--- config.mk ---
export PLATFORM = ihp-sg13g2
export DESIGN_NAME = pwm_capture
export DESIGN_NICKNAME = d
export VERILOG_FILES = /design/src/rtl/pwm_capture_pkg.sv /design/src/rtl/pwm_capture_div.sv /design/src/rtl/pwm_capture.sv
export SDC_FILE = /design/constraint.sdc
export NUM_CORES = 1
export LEC_CHECK = 0
export ABC_AREA = 1
export BUFFER_PORTS_ARGS = -buffer_cell sg13g2_buf_2
export CAP_MARGIN = 20
export CORE_ASPECT_RATIO = 0.75
export CORE_MARGIN = 25
export CORE_UTILIZATION = 60
export DETAILED_ROUTE_END_ITERATION = 8
export PLACE_DENSITY = 0.93
export SLEW_MARGIN = 40
export SYNTH_ARGS = -nofsm -noshare
export SYNTH_HDL_FRONTEND = slang
export SYNTH_SLANG_ARGS = --single-unit
export TNS_END_PERCENT = 100
--- constraint.sdc ---
create_clock -name clk -period 2.9 [get_ports clk]
set_input_delay 0.58 -clock clk [delete_from_list [all_inputs] [get_ports clk]]
set_output_delay 0.58 -clock clk [all_outputs]
set_load 0.05 [all_outputs]
--- src/rtl/pwm_capture_pkg.sv ---
// Shared definitions for the PWM input-capture peripheral: register map,
// STATUS bit positions, capture FSM encoding and the duty-cycle ceiling.
package pwm_capture_pkg;

  localparam logic [1:0] ADDR_CTRL   = 2'd0;
  localparam logic [1:0] ADDR_DUTY   = 2'd1;
  localparam logic [1:0] ADDR_PERIOD = 2'd2;
  localparam logic [1:0] ADDR_STATUS = 2'd3;

  localparam int STAT_VALID    = 0;
  localparam int STAT_OVERFLOW = 1;
  localparam int STAT_NOSIG    = 2;
  localparam int STAT_LEVEL    = 3;

  localparam logic [6:0] DUTY_MAX = 7'd100;

  typedef enum logic [1:0] {
    S_IDLE   = 2'd0,
    S_ARMED  = 2'd1,
    S_DIVIDE = 2'd2
  } state_t;

  // Clamp a raw quotient to the 0..100 percent scale.
  function automatic logic [6:0] clamp_duty(input logic [31:0] q);
    return (q > 32'(DUTY_MAX)) ? DUTY_MAX : q[6:0];
  endfunction

endpackage

--- src/rtl/pwm_capture_div.sv ---
// Iterative restoring unsigned divider: one quotient bit per clock after a
// one-clock load. done pulses once; quo holds until the next start.
module pwm_capture_div #(
  parameter int NUM_W = 23,
  parameter int DEN_W = 16
) (
  input  logic             clk,
  input  logic             rst_n,
  input  logic             start,
  input  logic [NUM_W-1:0] num,
  input  logic [DEN_W-1:0] den,
  output logic             busy,
  output logic             done,
  output logic [NUM_W-1:0] quo
);

  localparam int CW = $clog2(NUM_W + 1);

  logic [DEN_W-1:0] den_reg;
  logic [DEN_W-1:0] rem_reg;
  logic [CW-1:0]    cnt_reg;
  logic [DEN_W:0]   shifted;
  logic [DEN_W-1:0] diff;
  logic             q_bit;

  // The remainder stays below den, so the low DEN_W bits of the difference suffice.
  assign shifted = {rem_reg, quo[NUM_W-1]};
  assign q_bit   = (shifted >= {1'b0, den_reg});
  assign diff    = shifted[DEN_W-1:0] - den_reg;

  always_ff @(posedge clk or negedge rst_n) begin
    if (!rst_n) begin
      den_reg <= '0;
      rem_reg <= '0;
      cnt_reg <= '0;
      quo     <= '0;
      busy    <= 1'b0;
      done    <= 1'b0;
    end else begin
      done <= 1'b0;
      if (start) begin
        den_reg <= den;
        rem_reg <= '0;
        quo     <= num;
        cnt_reg <= CW'(NUM_W);
        busy    <= 1'b1;
      end else if (busy) begin
        rem_reg <= q_bit ? diff : shifted[DEN_W-1:0];
        quo     <= {quo[NUM_W-2:0], q_bit};
        cnt_reg <= cnt_reg - 1'b1;
        if (cnt_reg == CW'(1)) begin
          busy <= 1'b0;
          done <= 1'b1;
        end
      end
    end
  end

endmodule

--- src/rtl/pwm_capture.sv ---
// PWM input capture: measures period and high time in prescaled ticks of a
// synchronized input and publishes the duty cycle as an integer percent.
module pwm_capture
  import pwm_capture_pkg::*;
#(
  parameter int F_DIV   = 1333,
  parameter int CNT_W   = 16,
  parameter int TIMEOUT = 65535
) (
  input  logic        clk,
  input  logic        rst_n,
  input  logic        pwm_in,
  input  logic [1:0]  A,
  input  logic [31:0] WD,
  input  logic        WE,
  output logic [31:0] RD
);

  localparam int NUM_W = CNT_W + 7;
  localparam int PW    = (F_DIV < 1) ? 1 : $clog2(F_DIV + 1);
  localparam logic [CNT_W-1:0] CNT_MAX = '1;
  localparam logic [CNT_W-1:0] TO_LAST = CNT_W'(TIMEOUT - 1);

  logic [1:0]       sync_reg;
  logic             level_d_reg;
  logic             level, rise, fall, tick;
  logic             enable_reg, valid_reg, overflow_reg, nosig_reg;
  logic [6:0]       duty_reg;
  logic [CNT_W-1:0] period_reg, high_reg;
  logic [CNT_W-1:0] period_cnt_reg, high_cnt_reg, to_cnt_reg;
  logic             frozen_reg;
  logic [PW-1:0]    presc_reg;
  state_t           state_reg;
  logic             div_start_reg, div_done;
  logic [NUM_W-1:0] div_num, div_quo;
  logic             unused_div_busy;
  logic             unused_wd;
  logic [31:0]      period_word;

  assign level     = sync_reg[1];
  assign rise      = level & ~level_d_reg;
  assign fall      = ~level & level_d_reg;
  assign tick      = enable_reg && (presc_reg == PW'(F_DIV));
  assign div_num   = NUM_W'(high_reg) * NUM_W'(100);
  assign unused_wd = ^WD[31:2];

  always_ff @(posedge clk or negedge rst_n) begin
    if (!rst_n) begin
      sync_reg    <= '0;
      level_d_reg <= 1'b0;
    end else begin
      sync_reg    <= {sync_reg[0], pwm_in};
      level_d_reg <= sync_reg[1];
    end
  end

  always_ff @(posedge clk or negedge rst_n) begin
    if (!rst_n) begin
      enable_reg     <= 1'b0;
      valid_reg      <= 1'b0;
      overflow_reg   <= 1'b0;
      nosig_reg      <= 1'b0;
      duty_reg       <= '0;
      period_reg     <= '0;
      high_reg       <= '0;
      period_cnt_reg <= '0;
      high_cnt_reg   <= '0;
      to_cnt_reg     <= '0;
      frozen_reg     <= 1'b0;
      presc_reg      <= '0;
      state_reg      <= S_IDLE;
      div_start_reg  <= 1'b0;
    end else begin
      div_start_reg <= 1'b0;
      if (WE && A == ADDR_CTRL) begin
        enable_reg <= WD[0];
        if (WD[1]) overflow_reg <= 1'b0;
      end
      if (!enable_reg) begin
        presc_reg <= '0;
        state_reg <= S_IDLE;
      end else begin
        presc_reg <= tick ? '0 : presc_reg + 1'b1;
        if (state_reg == S_IDLE) begin
          if (rise) begin
            state_reg      <= S_ARMED;
            period_cnt_reg <= CNT_W'(tick);
            high_cnt_reg   <= CNT_W'(tick);
            to_cnt_reg     <= '0;
            frozen_reg     <= 1'b0;
            nosig_reg      <= 1'b0;
          end
        end else begin
          // A tick on the rising-edge cycle belongs to the new (high) cycle.
          if (rise) begin
            period_cnt_reg <= CNT_W'(tick);
            high_cnt_reg   <= CNT_W'(tick);
            to_cnt_reg     <= '0;
            frozen_reg     <= 1'b0;
            if (state_reg == S_ARMED) begin
              period_reg <= period_cnt_reg;
              high_reg   <= high_cnt_reg;
              if (period_cnt_reg == '0) begin
                overflow_reg <= 1'b1;
              end else begin
                div_start_reg <= 1'b1;
                state_reg     <= S_DIVIDE;
              end
            end
          end else begin
            if (fall) begin
              frozen_reg <= 1'b1;
              to_cnt_reg <= '0;
            end
            if (tick) begin
              if (period_cnt_reg != CNT_MAX) period_cnt_reg <= period_cnt_reg + 1'b1;
              if (period_cnt_reg == CNT_MAX - 1'b1) overflow_reg <= 1'b1;
              if (level && !frozen_reg && high_cnt_reg != CNT_MAX)
                high_cnt_reg <= high_cnt_reg + 1'b1;
              if (!fall) to_cnt_reg <= to_cnt_reg + 1'b1;
            end
          end
          if (state_reg == S_DIVIDE && div_done) begin
            duty_reg  <= clamp_duty(32'(div_quo));
            valid_reg <= 1'b1;
            state_reg <= S_ARMED;
          end
          // Loss of signal overrides any result finishing in the same cycle.
          if (tick && !rise && !fall && to_cnt_reg == TO_LAST) begin
            nosig_reg <= 1'b1;
            valid_reg <= 1'b0;
            duty_reg  <= level ? DUTY_MAX : 7'd0;
            state_reg <= S_IDLE;
          end
        end
      end
    end
  end

  pwm_capture_div #(
    .NUM_W(NUM_W),
    .DEN_W(CNT_W)
  ) u_div (
    .clk  (clk),
    .rst_n(rst_n),
    .start(div_start_reg),
    .num  (div_num),
    .den  (period_reg),
    .busy (unused_div_busy),
    .done (div_done),
    .quo  (div_quo)
  );

  generate
    if (CNT_W <= 16) begin : g_pack_high
      always_comb begin
        period_word               = '0;
        period_word[CNT_W-1:0]    = period_reg;
        period_word[16 +: CNT_W]  = high_reg;
      end
    end else begin : g_period_only
      always_comb begin
        period_word = 32'(period_reg);
      end
    end
  endgenerate

  always_comb begin
    RD = '0;
    case (A)
      ADDR_CTRL:   RD[0]   = enable_reg;
      ADDR_DUTY:   RD[6:0] = duty_reg;
      ADDR_PERIOD: RD      = period_word;
      default: begin
        RD[STAT_VALID]    = valid_reg;
        RD[STAT_OVERFLOW] = overflow_reg;
        RD[STAT_NOSIG]    = nosig_reg;
        RD[STAT_LEVEL]    = level;
      end
    endcase
  end

endmodule

---- After elaboration in Yosys (flattened, before gate mapping) ----
Cells that the tools add are included.
word-level totals
  register bits after elaboration ......... 171
  input port bits ......................... 38
  output and inout bits ................... 32
  word-level logic and storage cells ...... 148
cells by class
  add/subtract/negate cells ............... 6
  $mul .................................... 1
  order comparisons ....................... 2
  equality and inequality tests ........... 15
  mux-type cells .......................... 68
  bitwise operators ....................... 5
  reduce and logical (&&, ||, !) cells .... 29
operator list
  operator                                                                           number
  16-bit two-way mux                                                                 18
  16-bit by 1-bit adder with 16-bit output (second input constant)                   3
  23-bit two-way mux                                                                 2
  16-bit == test (second input constant)                                             2
  16-bit inequality test (second input constant)                                     2
  1-bit two-way mux                                                                  28
  7-bit two-way mux                                                                  4
  25-bit two-way mux                                                                 1
  23-bit by 7-bit greater-than comparator with 1-bit output (second input constant)  1
  11-bit two-way mux                                                                 2
  16-bit by 5-bit multiplier with 21-bit output (second input constant)              1
  17-bit by 16-bit >= comparator with 1-bit output                                   1
  16-bit zero test                                                                   1
  2-bit two-way mux                                                                  8
  4-bit AND reduction                                                                4
  16-bit subtractor                                                                  1
  2-bit nonzero test                                                                 7
  11-bit by 1-bit adder with 11-bit output (second input constant)                   1
  11-bit == test (second input constant)                                             1
  5-bit two-way mux                                                                  2
  3-bit one-hot mux with 3 select lines                                              1
  3-bit AND reduction                                                                3
  1-bit logical AND                                                                  8
  3-bit one-hot mux with 2 select lines                                              1
  other kinds (15)                                                                   23

---- Depth between registers and ports, before layout ----
Gate-level depths: netlist of the first run.
  depth in word-level cells ............... 9
  mapped depth ............................ 34
  depth with buffers taken out ............ 33

---- Modules after synthesis ----
From an unflattened synthesis of the first run, not the netlist that was laid out.
unflattened totals
  cell total of the unflattened synthesis .. 1293
  area, all modules ....................... 17911.4 µm²
by module, submodules not included
  module           instances  cells each  area an instance (µm²)  seq. area each (µm²)
  pwm_capture      1          870         11789.8                 5339.8
  pwm_capture_div  1          423         6121.6                  3037.3

---- Least setup slack after synthesis of the first run ----
No wires, ideal clock.
  path type ............................... in2out
  start ................................... input port A[1]
  end ..................................... output port RD[12]
  data arrival time ....................... 1521 ps
  data required time ...................... 2320 ps
  slack ................................... 799 ps
  cell stages on the path ................. 6
  buffers on the path ..................... 2
  path through ............................ buf_1 > inv_1 > nor2_1 > inv_1 > buf_1 > nor2b_1
on the way
  word-level cells in the longest chain between the ends .. 2
ends and longest elaborated chain
  element             RTL line            RTL
  start: declaration  pwm_capture.sv:13   input logic [1:0] A,
  2-bit == test       pwm_capture.sv:170  case (A)
  25-bit two-way mux  pwm_capture.sv:170
  end: declaration    pwm_capture.sv:16   output logic [31:0] RD
Every way passes these cells.

---- Final worst setup path of the first run ----
  start ................................... register u_div.rem_reg[0]
  end ..................................... register u_div.rem_reg[8]
on the way
  word-level cells in the longest chain between the ends .. 4
  elaborated cells on any way between the ends .. 5
  those cells by class .................... add/sub: 1; order compare: 1; mux: 3
ends and longest elaborated chain
  element                                                                                       RTL line                                      RTL
  start: declaration                                                                            pwm_capture_div.sv:20                         logic [DEN_W-1:0] rem_reg;
  start signal: assignment                                                                      pwm_capture_div.sv:48                         rem_reg <= q_bit ? diff : shifted[DEN_W-1:0];
  16-bit subtractor / 17-bit by 16-bit >= comparator with 1-bit output (equally long branches)  pwm_capture_div.sv:29, pwm_capture_div.sv:28
  16-bit two-way mux *                                                                          pwm_capture_div.sv:48
  16-bit two-way mux *                                                                          pwm_capture_div.sv:47                         end else if (busy) begin
  16-bit two-way mux *                                                                          pwm_capture_div.sv:41                         if (start) begin
Mark *: on every way between the ends. The rest lies on a longest branch, timed or not. The select of a mux whose other input is x is not followed.
A chain may end at the register's enable or synchronous reset.

==> summary.txt, run 1 <==
Placed design
  – Port-buffer cells: 39
  – Worst slack, placed: 345 ps
  – Post-DP HPWL: between 20 and 25 mm
  – RePlAce Congestion: 0.469
  – Dpl cell area: 0.0181 mm^2

Timing
  – Fin. Hold Viols: 0
  – Final worst slack: 275 ps
  – Fmax achieved: 381 MHz
  – Max Clock Skew: 5.63 ps
  – Final setup viols: 0
  – Slew headroom: 85.5%
  – Max-fanout violation count: 1
  – Final worst-path cycle share: around nine tenths
  – Tmin final: 2630 ps
  – Least-Margin Pin Slew: 364 ps
  – Final setup TNS: 0 ps
  – Setup repair after global routing missed its margin: no
  – Max Slew Vio Count: 0

Floorplanning
  – DIE WIDTH: between 200 and 250 um
  – Core ar.: 0.0283 mm^2
  – # IOs: 70
  – Die area: ~0.049 mm^2
  – Initial Util: between 60% and 70%
  – Tap cells: 0
  – Row Count: 38
  – Die extent in y: 199 um

GRT
  – Antenna violations before repair: 0
  – GR peak layer: Metal2
  – Largest net degree at the start of global routing: 17
  – Metal3 Use GR: 14.4%
  – Metal2 Use GR: 24.7%
  – First-pass GRT wire length: 57.6 mm
  – Gr ovfl total: 0
  – GRT Resource Usage Total: 9.69%
  – Metal4 capacity usage during global routing: 0.894%
  – Via count of the first global-routing pass: ~9000

Synth
  – Post-synthesis simple-gate area fraction: 26.6%
  – XOR/XNOR Fraction of Synth Area: 4.11%
  – Post-Syn Instances: between 1000 and 1500
  – Mux contribution to synthesized area: 0.514%
  – Main combinational cell family by area after synthesis: simple AND/OR/NAND/NOR gates
  – Synth Flop Type: dfrbpq_1
  – Mapped Area: 0.0177 mm^2
  – Count of cell types in the netlist: 31
  – Post-Syn Area per Cell: 13.8 um^2
  – Post-Synthesis Net Count: 1317
  – Sequential element share of the synthesized area: between 40% and 50%
  – Synth warnings: 1
  – Synth Register Bits: 171
  – Post-synthesis compound-gate area fraction: about an eighth

Setup path
  – Most used cell, CP: nand2_1
  – Top delay family on crit path: simple AND/OR/NAND/NOR gates
  – CP Buf/Inv Count: 2
  – Max incr delay on CP: 220 ps
  – Critical Path, Cell by Cell: xnor2_1, nand2_1, o21ai_1, nand2_1, o21ai_1, nand2_1, nand3_1, nand3_1, nand2_1, nand3_1, nand2_1, nand3_1, nand2_1, nand3_1, nand2_1, nand3_1, nand2_1, nand2_1, nand3_1, buf_2, buf_4, a21oi_1, o21ai_1, o21ai_1
  – CP max FO: 8
  – Slowest CP cell: dfrbpq_1
  – Reg2reg setup slack: between 200 and 300 ps
  – CP Launch Type: flop
  – CP Capture Type: flop
  – CP required: 3150 ps
  – Critical Path AT: around 2900 ps
  – Critical path class: flop to flop

Route
  – Vias: 9395
  – Initial DRC Count: 862
  – Post-DRT Antenna Nets: 0
  – Drt wl/cell: 25.5 um
  – DRC viols: 0
  – Vias/cell: 6.70
  – Drt first pass iters: 5
  – Final wirelength: between 30 and 40 mm

Cells and area
  – Final instance area: 0.0197 mm^2
  – Commonest non-fill, non-tap cell in the layout: nand2_1
  – Nets: 1431
  – Post-synthesis to final-layout area growth: 11.4%
  – Ant. Diodes: 0
  – Max reg flops: 23
  – Share of cells above drive strength 1: 9.77%
  – Fin util: 69.4%
  – Most frequent cells in the layout: nand2_1, inv_1, dfrbpq_1
  – Most flops, register: u_div.quo

Pwr
  – Comb pwr share: between 20% and 30%
  – Pwr/cell area: 437 mW/mm^2
  – Overall power: between 8000 and 9000 uW
  – Leakage: just under 0.7 uW
  – Worst VDD drop: 8880 uV
  – Register share of total power: between 40 and 50%
  – Sw Ratio: 26.9%
  – Clock power share: ~28%
  – Switch Pwr: 2320 uW
  – Int Pwr: about 6300 uW

CTS
  – Reg clk slew, reported paths: 30 ps
  – Cts hold-fix bufs: 0
  – TritonCTS clock tree: built
  – Clock sink total: 171
  – H-Tree Depth: 5
  – Clock Latency Late Sink: ~370 ps
  – Clock root buffer: buf_8
  – Inserted Clock Buffers: 49
  – Longest Clk Path Bufs: 3

Outcome
  – Status: complete, but fails checks
  – Violated checks: max-fanout violations

Min path
  – Worst hold path class: flop to flop

Flow run
  – Max-cap violations: 0
-- metrics by stage --
stage	hold WS, ps	instances
after floorplan	184	1279
after global placement	196	1342
after detailed placement	196	1342
after CTS	213	1402
after global routing	221	1402
final	209	1402
-- layer usage --
metal,vias up,routed length [um],part of all wire [%]
Metal4,24,3190,8.9
Metal3,573,14700,41
Metal1,4489,-,-
Metal5,-,141,0.39
Metal2,4309,17800,50
-- synth_stat cells (4+ instances only) --
master | number | area share (%)
inv_2 | 18 | 0.74
nor3_1 | 53 | 2.7
and2_1 | 7 | 0.36
nor2_2 | 15 | 0.92
a21o_1 | 4 | 0.29
nand3b_1 | 4 | 0.29
inv_1 | 167 | 5.1
buf_8 | 5 | 0.67
mux2_1 | 5 | 0.51
nor4_1 | 18 | 1.1
xor2_1 | 9 | 0.74
a221oi_1 | 4 | 0.33
nand4_1 | 8 | 0.49
dfrbpq_1 | 171 | 47
nor2_1 | 155 | 6.4
nand3_1 | 58 | 3.0
nand2_2 | 6 | 0.37
nor2b_1 | 31 | 1.6
nand2b_1 | 13 | 0.67
xnor2_1 | 41 | 3.4
nand2_1 | 204 | 8.4
buf_1 | 39 | 1.6
a21oi_1 | 83 | 4.3
a22oi_1 | 18 | 1.1
o21ai_1 | 133 | 6.8
-- cell families (layout without fill, tap and decap cells) --
logic type,after synthesis,count (layout)
DFF,171,171
xor gates and xnor gates,50,50
AOI/OAI and AO/OA,242,242
buffers and inverters,234,357
muxes,5,5
and+or+nand+nor,577,577
-- cell type report --
class	count	area, um^2
Clock inverter	11	59.9
Multi-Input combinational cell	874	7790
Timing Repair Buffer	109	876
Inverter	188	1070
Sequential cell	171	8380
Clock buffer	49	1500
Fill cell	1222	8660
-- power groups by stage --
stage	registers [uW]	clock network, uW	logic [uW]
4_1_cts	4260	2460	1840
3_3_place_gp	4250	0	1650
6_report	4270	2450	1890
5_1_grt	4300	2570	2080
3_5_place_dp	4270	0	1740
2_1_floorplan	4160	0	1450
-- worst paths after layout --
path	from	endpoint	depth (start not counted)
min reg2reg	sync_reg[0]	sync_reg[1]	0
max reg2reg	u_div.rem_reg[0]	u_div.rem_reg[8]	24
min in group asynchronous	rst_n	duty_reg[2]	1
max in group asynchronous	rst_n	period_cnt_reg[9]	4
min	sync_reg[0]	sync_reg[1]	0
max	u_div.rem_reg[0]	u_div.rem_reg[8]	24
-- timing repair --
| item | 4_1_cts | 5_1_grt |
|---|---|---|
| hold endpoints to repair | 0 | 0 |
| resized for setup | 0 | 3 |
| setup endpoints to repair | 0 | 9 |
| setup buffers | 0 | 0 |
No activity file was read; power rests on OpenSTA's default activity.
==> run 2, diff against run 1 <==
- CORE_UTILIZATION: 60 -> 40
- PLACE_DENSITY: 0.93 -> 0.69
==> summary.txt, run 2 (synthesized netlist as in run 1, its figures left out) <==
Cells and area
  – Most flops, register: u_div.quo
  – Commonest non-fill, non-tap cell in the layout: nand2_1
  – Nets: 1434
  – Post-synthesis to final-layout area growth: 11.5%
  – Post-Layout Cell Count: 1405
  – Max reg flops: 23
  – Ant. Diodes: 0
  – Share of cells above drive strength 1: 9.54%
  – Final instance area: 0.0197 mm^2
  – Most frequent cells in the layout: nand2_1, inv_1, dfrbpq_1

CTS
  – Clock root buffer: buf_8
  – Clock sink total: 171
  – H-Tree Depth: 5
  – Reg clk slew, reported paths: about 30 ps
  – Longest Clk Path Bufs: 3
  – TritonCTS clock tree: built
  – Clock Latency Late Sink: ~370 ps
  – Inserted Clock Buffers: 49
  – Cts hold-fix bufs: 0
  – Resized Gates After CTS: 0
  – Setup Buffers After CTS: 0

Flow run
  – Max-cap violations: 0

Timing
  – Final setup viols: 0
  – Final worst slack: between 400 and 500 ps
  – Final worst-path cycle share: about 84%
  – Tmin final: 2430 ps
  – Setup repair after global routing missed its margin: no
  – Max Slew Vio Count: 0
  – Least-Margin Pin Slew: 479 ps
  – Fmax achieved: 411 MHz
  – Fin. Hold Viols: 0
  – Max-fanout violation count: 1
  – Final setup TNS: 0 ps
  – Max Clock Skew: 7.63 ps
  – Slew headroom: 80.9%

Floorplanning
  – Die area: 0.0679 mm^2
  – # IOs: 70
  – Tap cells: 0
  – Die extent in y: 232 um
  – Core ar.: 0.0430 mm^2
  – DIE WIDTH: 293 um
  – Initial Util: 41.1%
  – Row Count: 47

Outcome
  – Violated checks: max-fanout violations
  – Status: complete, but fails checks

GRT
  – Antenna violations before repair: 0
  – First-pass GRT wire length: roughly 51 mm
  – Largest net degree at the start of global routing: 17
  – Gr ovfl total: 0
  – GRT Resource Usage Total: 6.10%
  – Via count of the first global-routing pass: 8520

Min path
  – Hold Path End: sync_reg[1]
  – Hold Crit Depth: 0
  – HP Start: sync_reg[0]
  – Worst hold path class: flop to flop

Route
  – Final wirelength: 30.8 mm
  – Vias: roughly 8400
  – Vias/cell: approximately 6.0
  – Initial DRC Count: ~360
  – Drt wl/cell: 21.9 um
  – Drt first pass iters: 4
  – Post-DRT Antenna Nets: 0
  – DRC viols: 0

Setup path
  – R2R cell count: 33
  – Critical Path AT: 2670 ps
  – Reg-to-Reg Start: high_cnt_reg[0]
  – CP Launch Type: flop
  – Slowest CP cell: dfrbpq_1
  – Reg2reg setup slack: ~470 ps
  – RR Endpoint: high_cnt_reg[6]
  – Max incr delay on CP: 220 ps
  – Most used cell, CP: inv_2
  – CP Capture Type: flop
  – Critical path class: flop to flop
  – CP required: 3130 ps
  – CP max FO: 6

Pwr
  – Overall power: 8400 uW
  – Pwr/cell area: around 430 mW/mm^2
  – Worst VDD drop: ~7600 uV
  – Leakage: 1.54 uW

Placed design
  – Placed Cells: 1345
  – Worst slack, placed: 502 ps
  – Post-DP HPWL: 24.1 mm
  – RePlAce Congestion: 0.469
  – Port-buffer cells: 39
  – Dpl cell area: 0.0181 mm^2
==> run 2: changes by cell type in the layout (fill, tap and decap cells not counted) <==
cell and change:
buf_4 -1, buf_1 +6, buf_2 -2
==> run 2: per-layer routing <==
| layer | GRT usage, % | routed length, um | share of wire (%) |
|---|---|---|---|
| Metal2 | 13.9 | 15500 | 50 |
| Metal3 | 10.8 | 14800 | 48 |
| Metal4 | 0.0629 | 544 | 1.8 |
| Metal5 | 0 | 0 | 0 |
==> run 2: per-stage QoR <==
stage / hold slack (ps) / util [%]
after CTS: 194 / 45.8
after floorplan: 184 / -
after global routing: 199 / 45.8
after detailed placement: 185 / 42.2
final: 193 / 45.8
after global placement: 185 / 42.2
==> run 2: cell type report <==
cell class / instances / area [um^2]
fillers: 2620 / 23300
flip-flops and latches: 171 / 8380
multi-input cells: 874 / 7790
clock buffers: 49 / 1500
inverters: 188 / 1070
repair buffers: 112 / 887
clock inverters: 11 / 59.9
==> run 2: worst max-delay path, delay by kind of cell, from the launching register on <==
family / cells / cell delay (ps)
compound gates: 3 / 290
simple gates: 15 / 1050
buf+inv: 15 / 720
flops: 1 / 220
==> run 2: worst max-delay path by stage <==
stage / start / endpoint / slack [ps] / depth (start not counted)
global placement: high_cnt_reg[0] / high_cnt_reg[13] / 560 / 33
CTS: high_cnt_reg[0] / high_cnt_reg[6] / 460 / 33
floorplan: A[1] / RD[12] / 800 / 6
detailed placement: high_cnt_reg[0] / high_cnt_reg[6] / 500 / 33
global route: high_cnt_reg[0] / high_cnt_reg[6] / 170 / 33
finish: high_cnt_reg[0] / high_cnt_reg[6] / 470 / 33
==> run 2: where the power goes <==
part	internal (uW)	switching [uW]
registers	3960	280
clock network	1650	779
logic	666	1060
